File: config.mk
export PLATFORM = ihp-sg13g2
export DESIGN_NAME = pipe_hazard_ctrl
export DESIGN_NICKNAME = d
export VERILOG_FILES = /design/src/rtl/pipe_ctrl_pkg.sv /design/src/rtl/load_use_detect.sv /design/src/rtl/pipe_hazard_ctrl.sv
export SDC_FILE = /design/constraint.sdc
export NUM_CORES = 1
export LEC_CHECK = 0
export BUFFER_PORTS_ARGS = -buffer_cell sg13g2_buf_2
export CAP_MARGIN = 25
export CORE_AREA = 20 20 83 86
export CTS_BUF_LIST = sg13g2_buf_4 sg13g2_buf_8 sg13g2_buf_16
export DETAILED_ROUTE_END_ITERATION = 8
export DIE_AREA = 0 0 103 106
export GPL_ROUTABILITY_DRIVEN = 0
export GPL_TIMING_DRIVEN = 0
export SYNTH_ARGS = -nofsm -noshare
export SYNTH_HDL_FRONTEND = slang
export SYNTH_SLANG_ARGS = --single-unit
File: constraint.sdc
create_clock -name clk -period 0.98 [get_ports clk]
set_input_delay 0 -clock clk [delete_from_list [all_inputs] [get_ports clk]]
set_output_delay 0 -clock clk [all_outputs]
set_load 0.05 [all_outputs]
File: src/rtl/pipe_ctrl_pkg.sv
// Shared types and constants for the pipeline hazard sequencer.
package pipe_ctrl_pkg;

    // Sequencer state: normal flow or EX occupied by a multi-cycle mul/div.
    typedef enum logic {
        RUN    = 1'b0,
        MULDIV = 1'b1
    } ctrl_state_e;

    // Register $zero never carries a real dependency.
    localparam logic [4:0] REG_ZERO = 5'd0;

    // Default timing constants.
    localparam int DEF_MULDIV_CYCLES = 4;
    localparam int DEF_MEM_TIMEOUT   = 15;
    localparam int DEF_CNT_W         = 4;

endpackage

File: src/rtl/load_use_detect.sv
// Load-use hazard detector: a load in EX writes a register the ID instruction reads.
module load_use_detect
    import pipe_ctrl_pkg::*;
(
    input  logic [4:0] id_rs,
    input  logic [4:0] id_rt,
    input  logic       id_uses_rt,
    input  logic       ex_mem_read,
    input  logic [4:0] ex_rt,
    output logic       luh
);

    // rs is always treated as a source; rt only when the ID instruction reads it.
    always_comb begin
        luh = ex_mem_read && (ex_rt != REG_ZERO) &&
              ((ex_rt == id_rs) || (id_uses_rt && (ex_rt == id_rt)));
    end

endmodule

File: src/rtl/pipe_hazard_ctrl.sv
// Stall/flush sequencer for the 5-stage pipeline: memory freeze with watchdog,
// taken-branch flush, mul/div EX occupancy and load-use bubbles.
module pipe_hazard_ctrl
    import pipe_ctrl_pkg::*;
#(
    parameter int MULDIV_CYCLES = DEF_MULDIV_CYCLES,
    parameter int MEM_TIMEOUT   = DEF_MEM_TIMEOUT,
    parameter int CNT_W         = DEF_CNT_W
) (
    input  logic       clk,
    input  logic       rst_n,
    input  logic [4:0] id_rs,
    input  logic [4:0] id_rt,
    input  logic       id_uses_rt,
    input  logic       id_is_muldiv,
    input  logic       ex_mem_read,
    input  logic [4:0] ex_rt,
    input  logic       branch_taken,
    input  logic       mem_req,
    input  logic       mem_ready,
    output logic       pc_en,
    output logic       ifid_en,
    output logic       ifid_flush,
    output logic       idex_en,
    output logic       idex_flush,
    output logic       exmem_en,
    output logic       exmem_flush,
    output logic       memwb_en,
    output logic       muldiv_busy,
    output logic       mem_err
);

    // A single-cycle mul/div needs no extra EX occupancy.
    localparam bit               MD_EN     = (MULDIV_CYCLES > 1);
    localparam logic [CNT_W-1:0] MD_LOAD   = CNT_W'(MULDIV_CYCLES - 2);
    localparam logic [CNT_W-1:0] WD_SAT    = CNT_W'(MEM_TIMEOUT);
    localparam logic [CNT_W-1:0] WD_LAST   = CNT_W'(MEM_TIMEOUT - 1);
    localparam logic [CNT_W-1:0] CNT_ONE   = CNT_W'(1);

    ctrl_state_e      state_reg, state_next;
    logic [CNT_W-1:0] mdcnt_reg, mdcnt_next;
    logic [CNT_W-1:0] wdcnt_reg, wdcnt_next;
    logic             err_reg, err_next;
    logic             luh;
    logic             freeze;

    load_use_detect u_luh (
        .id_rs       (id_rs),
        .id_rt       (id_rt),
        .id_uses_rt  (id_uses_rt),
        .ex_mem_read (ex_mem_read),
        .ex_rt       (ex_rt),
        .luh         (luh)
    );

    assign freeze = mem_req && !mem_ready;

    // State, mul/div countdown, watchdog and sticky error registers.
    always_ff @(posedge clk or negedge rst_n) begin
        if (!rst_n) begin
            state_reg <= RUN;
            mdcnt_reg <= '0;
            wdcnt_reg <= '0;
            err_reg   <= 1'b0;
        end else begin
            state_reg <= state_next;
            mdcnt_reg <= mdcnt_next;
            wdcnt_reg <= wdcnt_next;
            err_reg   <= err_next;
        end
    end

    // Next-state and stage enable/flush decode, highest-priority condition first.
    always_comb begin
        state_next  = state_reg;
        mdcnt_next  = mdcnt_reg;
        wdcnt_next  = '0;
        err_next    = err_reg;
        pc_en       = 1'b1;
        ifid_en     = 1'b1;
        ifid_flush  = 1'b0;
        idex_en     = 1'b1;
        idex_flush  = 1'b0;
        exmem_en    = 1'b1;
        exmem_flush = 1'b0;
        memwb_en    = 1'b1;
        muldiv_busy = (state_reg == MULDIV);
        mem_err     = err_reg;

        if (freeze) begin
            // Whole pipeline holds; the sequencer holds too, only the watchdog runs.
            pc_en      = 1'b0;
            ifid_en    = 1'b0;
            idex_en    = 1'b0;
            exmem_en   = 1'b0;
            memwb_en   = 1'b0;
            wdcnt_next = (wdcnt_reg == WD_SAT) ? wdcnt_reg : wdcnt_reg + CNT_ONE;
            if (wdcnt_reg >= WD_LAST) begin
                err_next = 1'b1;
            end
        end else if (state_reg == MULDIV) begin
            // EX holds the mul/div: upstream stalls, MEM receives bubbles.
            pc_en       = 1'b0;
            ifid_en     = 1'b0;
            idex_en     = 1'b0;
            exmem_flush = 1'b1;
            if (mdcnt_reg == '0) begin
                state_next = RUN;
            end else begin
                mdcnt_next = mdcnt_reg - CNT_ONE;
            end
        end else if (branch_taken) begin
            // Squash the two wrong-path instructions behind the branch.
            ifid_flush = 1'b1;
            idex_flush = 1'b1;
        end else if (luh) begin
            // Hold PC and IF/ID for one cycle and insert one bubble into EX.
            pc_en      = 1'b0;
            ifid_en    = 1'b0;
            idex_flush = 1'b1;
        end else if (id_is_muldiv && MD_EN) begin
            // Mul/div advances into EX normally, then occupies it.
            state_next = MULDIV;
            mdcnt_next = MD_LOAD;
        end

        // Everything is quiet while held in reset.
        if (!rst_n) begin
            pc_en       = 1'b0;
            ifid_en     = 1'b0;
            ifid_flush  = 1'b0;
            idex_en     = 1'b0;
            idex_flush  = 1'b0;
            exmem_en    = 1'b0;
            exmem_flush = 1'b0;
            memwb_en    = 1'b0;
            muldiv_busy = 1'b0;
        end
    end

endmodule
---- Word-level counts from Yosys, hierarchy flattened ----
Cells that the tools add are included.
cells by class
  add/subtract/negate cells ............... 2
  magnitude comparators ................... 1
  equal/unequal tests ..................... 7
  muxes and demuxes ....................... 35
  bitwise logic cells ..................... 1
  reductions and logical operators ........ 11
operator list
  operator                                                             number
  1-bit two-way mux                                                    28
  4-bit two-way mux                                                    7
  5-bit equality test                                                  2
  2-bit != test (second input constant)                                3
  5-bit AND reduction                                                  1
  5-bit nonzero test                                                   1
  4-bit by 1-bit adder with 4-bit output (second input constant)       1
  4-bit equality test (second input constant)                          1
  4-bit greater-or-equal comparator (second input constant)            1
  1-bit logical AND                                                    4
  4-bit logical NOT                                                    1
  4-bit by 1-bit subtractor with 4-bit output (second input constant)  1
  2-bit by 1-bit != test with 1-bit output (second input constant)     1
  2-bit AND reduction                                                  1
  2-bit nonzero test                                                   1
  1-bit logical NOT                                                    1
  1-bit logical OR                                                     1
  1-bit NOT                                                            1
word-level totals
  register bits after elaboration ......... 10
  input port bits ......................... 23
  word-level logic and storage cells ...... 61

---- Logic depth before layout (Yosys ltp) ----
Gate-level depths: netlist of the first run.
  depth in word-level cells ............... 9
  gate-level depth with buffers ........... 6

---- By module ----
Synthesis of the first run repeated with hierarchy kept, for this count alone.
unflattened totals
  cell total of the unflattened synthesis .. 84
  area total of the unflattened synthesis .. 1202.9 µm²
by module, submodules not included
  module            times used  cells an instance  area each (µm²)
  pipe_hazard_ctrl  1           67                 976.1
  load_use_detect   1           17                 226.8

---- Worst setup path before layout of the first run ----
Ideal clock, no wire load.
  kind .................................... input -> output
  from .................................... in mem_ready
  to ...................................... out pc_en
  data arrival time ....................... 1.346 ns
  required time ........................... 0.980 ns
  path slack .............................. -0.366 ns
  stages .................................. 6
  path buffers ............................ 1
  cells stage by stage .................... inv_1 -> nand2_1 -> nand2_1 -> nor2_1 -> nor2b_1 -> buf_1
on the way
  word-level cells in the longest chain between the ends .. 4
ends and longest elaborated chain
  element                         line                    RTL
  start, declared                 pipe_hazard_ctrl.sv:20  input logic mem_ready,
  1-bit logical NOT               pipe_hazard_ctrl.sv:56  assign freeze = mem_req && !mem_ready;
  1-bit logical AND               pipe_hazard_ctrl.sv:56
  1-bit two-way mux (2 in a row)  n/a
  end, declared                   pipe_hazard_ctrl.sv:21  output logic pc_en,
No other way between the ends.

---- Final worst setup path of the first run ----
  from .................................... reg mdcnt_reg[1]
  to ...................................... reg mdcnt_reg[2]
on the way
  word-level cells in the longest chain between the ends .. 3
ends and longest elaborated chain
  element                                                                                  line                                              RTL
  start, declared                                                                          pipe_hazard_ctrl.sv:41                            logic [CNT_W-1:0] mdcnt_reg, mdcnt_next;
  start signal, assigned                                                                   pipe_hazard_ctrl.sv:67                            mdcnt_reg <= mdcnt_next;
  4-bit by 1-bit subtractor with 4-bit output / 4-bit logical NOT (equally long branches)  pipe_hazard_ctrl.sv:110, pipe_hazard_ctrl.sv:107
  4-bit two-way mux / 2-bit != test (equally long branches)                                n/a
  4-bit two-way mux / 5-bit AND reduction (equally long branches)                          n/a
Several ways; a longest one is shown, not always the timed one. The select of a mux whose other input is x is not followed.
A chain may end at the register's enable or synchronous reset.

==> results of run 1 <==
-- worst max path at each step --
stage          slack [ns]         start            to  depth (start not counted)
2_1_floorplan        0.02     mem_ready         pc_en                          6
3_3_place_gp        -0.04  mdcnt_reg[0]  mdcnt_reg[2]                          6
3_5_place_dp        -0.06  mdcnt_reg[0]  mdcnt_reg[2]                          6
4_1_cts            0.0003  mdcnt_reg[2]  mdcnt_reg[2]                          6
5_1_grt             -0.11  mdcnt_reg[1]  mdcnt_reg[2]                          6
6_report            -0.03  mdcnt_reg[1]  mdcnt_reg[2]                          6
-- per-layer routing --
| metal | GRT usage | part of all wire |
|---|---|---|
| Metal4 | 0 | 0.028 |
| Metal3 | 0.06814 | 0.48 |
| Metal5 | 0 | 0 |
| Metal2 | 0.09425 | 0.49 |
-- cell families after synthesis --
family,count (synthesis)
AND/OR/NAND/NOR,36
AO/OA/AOI/OAI,19
buffers and inverters,13
XOR/XNOR,10
flip-flops,10
multiplexers,1
-- worst max-delay path, stage by stage, from the launching register on --
cell and delay [ns]:
sg13g2_dfrbpq_2 0.20, sg13g2_nor3_2 0.11, sg13g2_a221oi_1 0.09, sg13g2_buf_2 0.12, sg13g2_a21o_1 0.13, sg13g2_a221oi_1 0.16, sg13g2_o21ai_1 0.08
-- report_power, final --
part / total [mW] / internal [mW] / switching (mW)
Sequential: 0.721 / 0.676 / 0.0455
Clock: 0.206 / 0.112 / 0.0935
Combinational: 0.664 / 0.294 / 0.370
-- cell usage in the layout, fill, tap and decap left out --
master,synthesis,layout
sg13g2_buf_4,0,3
sg13g2_a22oi_1,1,1
sg13g2_nor2_2,0,1
sg13g2_o21ai_1,8,8
sg13g2_a221oi_1,3,3
sg13g2_or4_1,1,1
sg13g2_buf_2,1,34
sg13g2_buf_1,3,17
sg13g2_nand3_1,3,3
sg13g2_nor3_2,2,2
sg13g2_nor2_1,7,6
sg13g2_a21oi_1,5,5
sg13g2_a21o_1,2,2
sg13g2_and2_1,4,4
sg13g2_inv_1,9,9
sg13g2_dfrbpq_1,10,6
sg13g2_xnor2_1,1,1
sg13g2_nand2_1,5,5
sg13g2_nor2b_1,4,3
sg13g2_nor3_1,6,6
sg13g2_nand2b_1,2,2
sg13g2_or2_2,1,1
sg13g2_xor2_1,9,9
sg13g2_mux2_1,1,1
sg13g2_dfrbpq_2,0,4
sg13g2_nor4_2,1,1
sg13g2_nor2b_2,0,1
-- timing repair --
action	CTS	global route
pin swaps	2	7
hold endpoints to repair	0	0
setup buffers	4	8
gates cloned	0	0
setup endpoints to repair	4	6
resized for setup	4	0
-- cell type report --
type,count,share of cell area
Multi-Input combinational cell,66,0.4092
Sequential cell,10,0.2875
Timing Repair Buffer,47,0.2309
Inverter,9,0.02833
Clock buffer,3,0.02518
Buffer,4,0.01889
==> metrics.txt, run 1 <==
max frequency 0.9905 GHz; most area-hungry cell type in the Yosys netlist sg13g2_dfrbpq_1; Clock Tree Root sg13g2_buf_4; clock latency of the later-clocked register in the worst-skew pair 0.17 ns; total area of multi-input combinational cells 707.6 um2; Clock Sink Count 10; CTS tree done; Routed Metal2 length roughly 1500 um; basic-gate share of the synthesized area counting and, or, nand and nor cells 0.2672; final routed wire length divided by cell count about 23 um; category of the worst setup path launch point register; number of I/O pins 33; worst flop-to-flop path startpoint mdcnt_reg[1]; synth cell count leaders sg13g2_dfrbpq_1 (10), sg13g2_inv_1 (9), sg13g2_xor2_1 (9); Crit Path Class register to register; Std-Cell Core Area 3774 um2; violations in the final reports negative setup slack; hold slack 0.06502 ns; first-pass GRT wire length 4737 um; Post-DP Area 1591 um2; terminus of the critical flop-to-flop path mdcnt_reg[2]; Post-synth top flop sg13g2_dfrbpq_1; cell count after synthesis 89; die width 103 um; final-stage net count 164; total clock buffers created by CTS 3; Static Leak approximately 130 nW; Setup crit end kind register; via count of the first global-routing pass 756; Via Count 750; total detailed-routing wirelength 3146 um; worst min-delay path startpoint branch_taken; Synthesis Warnings 1; Req. time, crit path 1.03 ns; die height 106 um; area of all placed cells without fillers between 1500 and 2000 um2; combined flip-flop and latch cell area approximately 500 um2; final core utilization 0.4582; Fin Setup TNS -0.02962 ns; placed cells roughly 120; area of the mapped netlist ~1300 um2; number of instances on the worst hold path 3; top cells by area, synth sg13g2_dfrbpq_1 (39%), sg13g2_xor2_1 (10%), sg13g2_o21ai_1 (5.7%), sg13g2_nor3_1 (4.3%), sg13g2_nor2_1 (4.0%); number of antenna violations at the first check in global routing 0; Starting DRT DRC Count 38; post-detailed-route count of antenna-violating nets 0; Pre-antenna DRT Iters 4; total die area 10920 um2; compound-gate portion of the synthesized area 0.1557; largest net degree at the start of global routing 9; number of input and output port buffers inserted 32; Taps Inserted 0; syn nets 112; Worst EP arrival ~1.1 ns; routed via count divided by cell count 5.396; Relative slew margins 0.9159; clock skew 0.003301 ns; count of fill cells added during filler insertion around 240; ratio of cells with drive above 1 in the final layout 0.3381; Inserted Diodes 0; Distinct cells, synth 23; total track usage 0.03969; half-perimeter wire length after detailed placement 2431 um; post-detailed-route DRC marker count 0; total Metal4 wirelength after detailed routing 89 um; number of rows in the core area 16; Final Instance Count excl. Fillers 139; clock edge transition at the registers on the reported setup and hold paths 0.04 ns; maximum net fanout on the critical path 6; status finished, violations left; post-synthesis to final-layout area growth 36.14%; GR Overflow Total 0; main combinational cell family by area after synthesis simple AND/OR/NAND/NOR gates; R2R setup slack -0.03 ns; final setup slack of the worst path -0.02962 ns; hold violation count in the final report 0; Starting Density 0.3365; hold buffer count at CTS 0; H-tree depth reported by CTS 1; number of max-cap violations 0; Synth top area share 0.3857; buffer depth of the longest clock path 2; average footprint of a synthesized cell 14.27 um2; number of max-fanout violations in the final report 0; Peak supply drop 0.01142 V; class of the most critical hold timing path input pin to register; portion of netlist area occupied by mux cells 0.01429; Pwr per Cell Area 920.6 nW/um2; post-layout min period 1.010 ns; overall power consumption 1.592 mW; Max Slew Vio Count 0; xor/xnor cell area share of the yosys netlist 0.1143; #FFs+latches synth 10; proportion of synthesized chip area in sequential cells 0.3857; Final setup viols 1; setup repair after global routing missed its margin yes; library cell with the highest instance count after synthesis sg13g2_dfrbpq_1; total Metal3 wirelength after detailed routing 1508 um; period utilisation layout 1.030; depth of the worst register-to-register path 6; post-placement worst setup slack -0.05936 ns; actual transition at the worst max-transition pin 0.2108 ns; worst hold path endpoint mdcnt_reg[3]
Power figures use the tool's default switching activity.
==> run 2, diff against run 1 <==
- SKIP_CTS_REPAIR_TIMING: default -> 1
==> run 2 against run 1 <==
Against the previous run: the run still ends with negative setup slack unresolved; critical path depth is the same; register-to-register slack is essentially flat; cell count grew 0.72%; maximum frequency shrank 0.96%; global-route usage shrank 0.13 points; critical path type unchanged.
==> metrics.txt, run 2 (same netlist as run 1, synthesis figures left out) <==
H-tree depth reported by CTS 1 (unchanged); total buffers and inverters traversed by the critical path 1 (unchanged); die height 106 um (unchanged); Setup crit end kind register (unchanged); biggest cell delay along the critical path 0.20 ns (about the same); Final Instance Count excl. Fillers 140 (was 139); total clock buffers created by CTS 3 (unchanged); status finished, violations left (unchanged); clock skew 0.001021 ns (was 0.003301 ns); final routed wire length divided by cell count 22.34 um (was 22.63 um); maximum net fanout on the critical path 6 (unchanged); placed cells 124 (unchanged); period utilisation layout 1.040 (was 1.030); post-detailed-route count of antenna-violating nets 0 (unchanged); Via Count 775 (was 750); first-pass GRT wire length 4593 um (was 4737 um); Final setup viols 3 (was 1); number of max-cap violations 0 (unchanged); post-synthesis to final-layout area growth 36.71% (was 36.14%); Max Slew Vio Count 0 (unchanged); Static Leak 134.0 nW (was 134.2 nW); class of the most critical hold timing path input pin to register (unchanged); commonest non-fill, non-tap cells in the layout sg13g2_buf_2 (34), sg13g2_buf_1 (18), sg13g2_inv_1 (9), sg13g2_xor2_1 (9), sg13g2_o21ai_1 (8) (was sg13g2_buf_2 (34), sg13g2_buf_1 (17), sg13g2_inv_1 (9), sg13g2_xor2_1 (9), sg13g2_o21ai_1 (8)); total area of multi-input combinational cells 707.6 um2 (unchanged); ordered cell list for the critical path nor3_2 -> a221oi_1 -> buf_2 -> a21o_1 -> a221oi_1 -> o21ai_1 (unchanged); number of max-fanout violations in the final report 0 (unchanged); Inserted Diodes 0 (unchanged); count of fill cells added during filler insertion 243 (unchanged); combined flip-flop and latch cell area 497.1 um2 (unchanged); Pre-antenna DRT Iters 4 (unchanged); Starting Density 0.3365 (unchanged); GR Overflow Total 0 (unchanged); post-layout min period 1.019 ns (was 1.010 ns); total track usage 0.03844 (was 0.03969); Crit Path Class register to register (unchanged); hold violation count in the final report 0 (unchanged); clock latency of the later-clocked register in the worst-skew pair 0.17 ns (about the same); Peak supply drop 0.008209 V (was 0.01142 V); total Metal3 wirelength after detailed routing 1537 um (was 1508 um); Routed Metal2 length 1515 um (was 1547 um); die width 103 um (unchanged); Clock Tree Root sg13g2_buf_4 (unchanged); largest net degree at the start of global routing 9 (unchanged); category of the worst setup path launch point register (unchanged); ratio of cells with drive above 1 in the final layout 0.3357 (was 0.3381); Std-Cell Core Area 3774 um2 (unchanged); critical-path cell with the highest stage delay sg13g2_dfrbpq_2 (unchanged); Req. time, crit path 1.03 ns (about the same); routed via count divided by cell count 5.536 (was 5.396); via count of the first global-routing pass 750 (was 756); Worst EP arrival 1.07 ns (was 1.05 ns); total Metal4 wirelength after detailed routing 73 um (was 89 um); Relative slew margins 0.9153 (was 0.9159); violations in the final reports negative setup slack (unchanged); Most common cell on crit path sg13g2_a221oi_1 (unchanged); kind of cell adding the most delay to the critical path compound AO/OA/AOI/OAI gates (unchanged); total die area 10920 um2 (unchanged); max frequency 0.9810 GHz (was 0.9905 GHz); number of antenna violations at the first check in global routing 0 (unchanged); half-perimeter wire length after detailed placement 2431 um (unchanged); number of I/O pins 33 (unchanged); final setup slack of the worst path -0.03936 ns (was -0.02962 ns); most common cell after layout, fill and taps aside sg13g2_buf_2 (unchanged); total detailed-routing wirelength 3127 um (was 3146 um); Clock Sink Count 10 (unchanged); Taps Inserted 0 (unchanged); Starting DRT DRC Count 62 (was 38); final-stage net count 165 (was 164); number of input and output port buffers inserted 32 (unchanged); actual transition at the worst max-transition pin 0.2123 ns (was 0.2108 ns); post-detailed-route DRC marker count 0 (unchanged); setup repair after global routing missed its margin yes (unchanged); CTS tree done (unchanged); number of rows in the core area 16 (unchanged); Fin Setup TNS -0.08693 ns (was -0.02962 ns); buffer depth of the longest clock path 2 (unchanged); clock edge transition at the registers on the reported setup and hold paths 0.04 ns (about the same); Pwr per Cell Area 919.8 nW/um2 (was 920.6 nW/um2)
run 2: changes by cell type in the layout (fill, tap and decap cells not counted):
cell / delta
sg13g2_buf_1: +1
run 2: routing by layer:
metal | share of wire | up-vias | global-route usage
Metal2 | 0.48 | 342 | 0.08920
Metal5 | 0 | - | 0
Metal3 | 0.49 | 21 | 0.06748
Metal4 | 0.023 | 0 | 0
Metal1 | - | 412 | -
run 2: worst register-to-register path, delay by kind of cell, from the launching register on:
family	cells	stage delay (ns)
buffers and inverters	1	0.12
flip-flops	1	0.20
AND/OR/NAND/NOR	1	0.15
AO/OA/AOI/OAI	4	0.42
run 2: per-stage QoR:
step | setup slack [ns] | power [mW] | util | hold WS [ns] | area [um2]
6_report | -0.03936 | 1.597 | 0.4601 | 0.07188 | 1736
5_1_grt | -0.09813 | 1.669 | 0.4601 | 0.1009 | 1736
4_1_cts | -0.07059 | 1.477 | 0.4332 | 0.06174 | 1635
3_5_place_dp | -0.05936 | 1.280 | 0.4216 | 0.2320 | 1591
3_3_place_gp | -0.04227 | 1.254 | 0.4159 | 0.2357 | 1569
2_1_floorplan | 0.01994 | 1.117 | - | 0.09701 | 1279
run 2: final cells by class:
class / count / area share
sequential: 10 / 0.2863
timing repair buffer: 48 / 0.2341
multi-input combinational: 66 / 0.4075
inverter: 9 / 0.02821
buffer: 4 / 0.01881
clock buffer: 3 / 0.02508
run 2: where the power goes:
| group | internal (mW) | total [mW] | switching [mW] |
|---|---|---|---|
| Sequential | 0.676 | 0.725 | 0.0484 |
| Combinational | 0.299 | 0.671 | 0.372 |
| Clock | 0.112 | 0.201 | 0.0888 |
run 2: path summary, 6_finish.rpt:
kind                           endpoint          from  slack [ns]  depth (start not counted)
max in group asynchronous  wdcnt_reg[0]         rst_n        0.71                          2
min reg2reg                mdcnt_reg[3]  mdcnt_reg[3]        0.29                          2
max                        mdcnt_reg[2]  mdcnt_reg[2]       -0.04                          6
min                        mdcnt_reg[3]  branch_taken        0.07                          3
min in group asynchronous  mdcnt_reg[0]         rst_n        0.15                          2
max reg2reg                mdcnt_reg[2]  mdcnt_reg[2]       -0.04                          6
==> run 3, diff against run 2 <==
- ABC_AREA: default -> 1
==> run 3 against run 2 <==
Against the previous run: the flow now finishes without violations; global-route usage about the same; largest power group unchanged; sequential power up 2%; wire length down 11%; via count down 12%; clock skew up 0.00065 ns; register-to-register slack better by 0.15 ns; utilization down 1.3 points; power down 8.1%.
==> metrics.txt, run 3 <==
#FFs+latches synth 10 (unchanged); top cells by area, synth sg13g2_dfrbpq_1 (38%), sg13g2_nand2_1 (12%), sg13g2_nand2_2 (6.7%), sg13g2_xnor2_1 (6.7%), sg13g2_inv_1 (5.0%) (was sg13g2_dfrbpq_1 (39%), sg13g2_xor2_1 (10%), sg13g2_o21ai_1 (5.7%), sg13g2_nor3_1 (4.3%), sg13g2_nor2_1 (4.0%)); hold slack 0.05110 ns (was 0.07188 ns); biggest cell delay along the critical path 0.23 ns (was 0.20 ns); status finished, final reports clean (was finished, violations left); ratio of cells with drive above 1 in the final layout 0.4412 (was 0.3357); number of antenna violations at the first check in global routing 0 (unchanged); setup repair after global routing missed its margin no (was yes); via count of the first global-routing pass 741 (was 750); Pwr per Cell Area 870.4 nW/um2 (was 919.8 nW/um2); CP Launch Point state_reg (was mdcnt_reg[2]); number of I/O pins 33 (unchanged); number of max-cap violations 0 (unchanged); Final setup viols 0 (was 3); post-layout min period 0.9022 ns (was 1.019 ns); CTS tree done (unchanged); post-detailed-route DRC marker count 0 (unchanged); Taps Inserted 0 (unchanged); proportion of synthesized chip area in sequential cells 0.3787 (was 0.3857); H-tree depth reported by CTS 1 (unchanged); synth cell count leaders sg13g2_nand2_1 (21), sg13g2_inv_1 (12), sg13g2_dfrbpq_1 (10) (was sg13g2_dfrbpq_1 (10), sg13g2_inv_1 (9), sg13g2_xor2_1 (9)); Fin Setup TNS 0 ns (was -0.08693 ns); worst flop-to-flop path startpoint mdcnt_reg[0] (was mdcnt_reg[2]); max frequency 1.108 GHz (was 0.9810 GHz); cell count after synthesis 99 (was 89); total detailed-routing wirelength 2773 um (was 3127 um); class of the most critical hold timing path input pin to register (unchanged); Peak supply drop 0.01075 V (was 0.008209 V); ordered cell list for the critical path inv_4 -> nand2_2 -> nor2_2 -> a21o_2 -> buf_8 -> buf_2 (was nor3_2 -> a221oi_1 -> buf_2 -> a21o_1 -> a221oi_1 -> o21ai_1); number of max-fanout violations in the final report 0 (unchanged); critical-path cell with the highest stage delay sg13g2_dfrbpq_2 (unchanged); Distinct cells, synth 22 (was 23); Pre-antenna DRT Iters 3 (was 4); Crit Path Class register to primary output (was register to register); worst min-delay path startpoint mem_ready (was branch_taken); clock skew 0.001674 ns (was 0.001021 ns); syn nets 122 (was 112); count of fill cells added during filler insertion 235 (was 243); Relative slew margins 0.9198 (was 0.9153); Inserted Diodes 0 (unchanged); Via Count 685 (was 775); Max Slew Vio Count 0 (unchanged); total track usage 0.03863 (was 0.03844); routed via count divided by cell count 5.037 (was 5.536); maximum net fanout on the critical path 6 (unchanged); buffer depth of the longest clock path 2 (unchanged); Req. time, crit path 0.98 ns (was 1.03 ns); final routed wire length divided by cell count 20.39 um (was 22.34 um); Static Leak 139.1 nW (was 134.0 nW); post-synthesis to final-layout area growth 30.29% (was 36.71%); die height 106 um (unchanged); Starting Density 0.3428 (was 0.3365); number of rows in the core area 16 (unchanged); clock edge transition at the registers on the reported setup and hold paths 0.04 ns (about the same); die width 103 um (unchanged); Post-synth top flop sg13g2_dfrbpq_1 (unchanged); hold violation count in the final report 0 (unchanged); kind of cell adding the most delay to the critical path buffers and inverters (was compound AO/OA/AOI/OAI gates); final-stage net count 161 (was 165); Worst EP arrival 0.90 ns (was 1.07 ns); Synth top area share 0.3787 (was 0.3857); library cell with the highest instance count after synthesis sg13g2_nand2_1 (was sg13g2_dfrbpq_1); total buffers and inverters traversed by the critical path 3 (was 1); most area-hungry cell type in the Yosys netlist sg13g2_dfrbpq_1 (unchanged); average footprint of a synthesized cell 13.07 um2 (was 14.27 um2); clock latency of the later-clocked register in the worst-skew pair 0.17 ns (about the same); combined flip-flop and latch cell area 491.7 um2 (was 497.1 um2); half-perimeter wire length after detailed placement 2381 um (was 2431 um); Std-Cell Core Area 3774 um2 (unchanged); area of the mapped netlist 1294 um2 (was 1270 um2); Clock Sink Count 10 (unchanged); total area of multi-input combinational cells 718.5 um2 (was 707.6 um2); Starting DRT DRC Count 35 (was 62); number of input and output port buffers inserted 32 (unchanged); largest net degree at the start of global routing 9 (unchanged); GR Overflow Total 0 (unchanged); post-detailed-route count of antenna-violating nets 0 (unchanged); first-pass GRT wire length 4478 um (was 4593 um); Clock Tree Root sg13g2_buf_4 (unchanged); most common cell after layout, fill and taps aside sg13g2_buf_2 (unchanged); overall power consumption 1.467 mW (was 1.597 mW); commonest non-fill, non-tap cells in the layout sg13g2_buf_2 (32), sg13g2_nand2_1 (19), sg13g2_inv_1 (11), sg13g2_nand2_2 (10), sg13g2_dfrbpq_1 (9) (was sg13g2_buf_2 (34), sg13g2_buf_1 (18), sg13g2_inv_1 (9), sg13g2_xor2_1 (9), sg13g2_o21ai_1 (8)); Setup crit end kind primary output (was register); category of the worst setup path launch point register (unchanged); total clock buffers created by CTS 3 (unchanged); total die area 10920 um2 (unchanged); actual transition at the worst max-transition pin 0.2011 ns (was 0.2123 ns); Synthesis Warnings 1 (unchanged); period utilisation layout 0.9206 (was 1.040)
==> run 3: cell count changes after synthesis, moves of 3 or more <==
cell	previous run	this run
sg13g2_a221oi_1	3	0
sg13g2_and2_1	4	0
sg13g2_inv_1	9	12
sg13g2_nand2_1	5	21
sg13g2_nand2_2	0	8
sg13g2_nor2_1	7	3
sg13g2_nor2_2	0	3
sg13g2_nor2b_1	4	1
sg13g2_nor3_1	6	1
sg13g2_o21ai_1	8	4
sg13g2_xnor2_1	1	6
sg13g2_xor2_1	9	2
==> run 3: path summary, 6_finish.rpt <==
check                          endpoint  slack [ns]  cells past startpoint
min reg2reg                     mem_err        0.28                      1
min                        wdcnt_reg[1]        0.05                      4
max reg2reg                mdcnt_reg[1]        0.11                      9
min in group asynchronous     state_reg        0.15                      2
max in group asynchronous  mdcnt_reg[3]        0.73                      2
max                               pc_en        0.08                      6
==> run 3: per-layer routing <==
metal   vias to the layer above  global-route usage  wire [um]
Metal5                        -                   0          0
Metal4                        0                   0         22
Metal3                        7             0.06024       1225
Metal2                      288              0.1002       1525
Metal1                      390                   -          -
==> run 3: cell families after synthesis <==
kind of cell              Yosys count  share of synthesized area
AOI/OAI and AO/OA                  12                    0.08696
xor gates and xnor gates            8                    0.08976
buffers and inverters              17                    0.08415
DFF                                10                     0.3787
and+or+nand+nor                    52                     0.3604
==> run 3: where the power goes <==
| group | total, mW | switching [mW] | internal [mW] |
|---|---|---|---|
| Sequential | 0.736 | 0.0587 | 0.677 |
| Combinational | 0.532 | 0.316 | 0.216 |
| Clock | 0.199 | 0.0868 | 0.112 |
| Total | 1.47 | 0.461 | 1.01 |
==> run 3: tightest hold or removal path, stage by stage <==
cell and delay (ns):
sg13g2_buf_2 0.06, sg13g2_nor2b_2 0.05, sg13g2_o21ai_1 0.05, sg13g2_a21oi_1 0.03
==> run 3: area by class of cell <==
class / instances / share of cell area
Timing Repair Buffer: 34 / 0.1808
Sequential cell: 10 / 0.2917
Inverter: 15 / 0.05705
Multi-Input combinational cell: 72 / 0.4263
Clock buffer: 3 / 0.02583
Buffer: 2 / 0.01830
==> run 3: stage by stage <==
| stage | instance area [um2] | instances | setup WS [ns] | utilization |
|---|---|---|---|---|
| 6_report | 1686 | 136 | 0.07779 | 0.4466 |
| 5_1_grt | 1686 | 136 | 0.002738 | 0.4466 |
| 4_1_cts | 1673 | 136 | 0.005957 | 0.4433 |
| 3_5_place_dp | 1629 | 133 | 0.05829 | 0.4317 |
| 3_3_place_gp | 1615 | 131 | 0.09221 | 0.4279 |
| 2_1_floorplan | 1325 | 99 | -0.004600 | - |
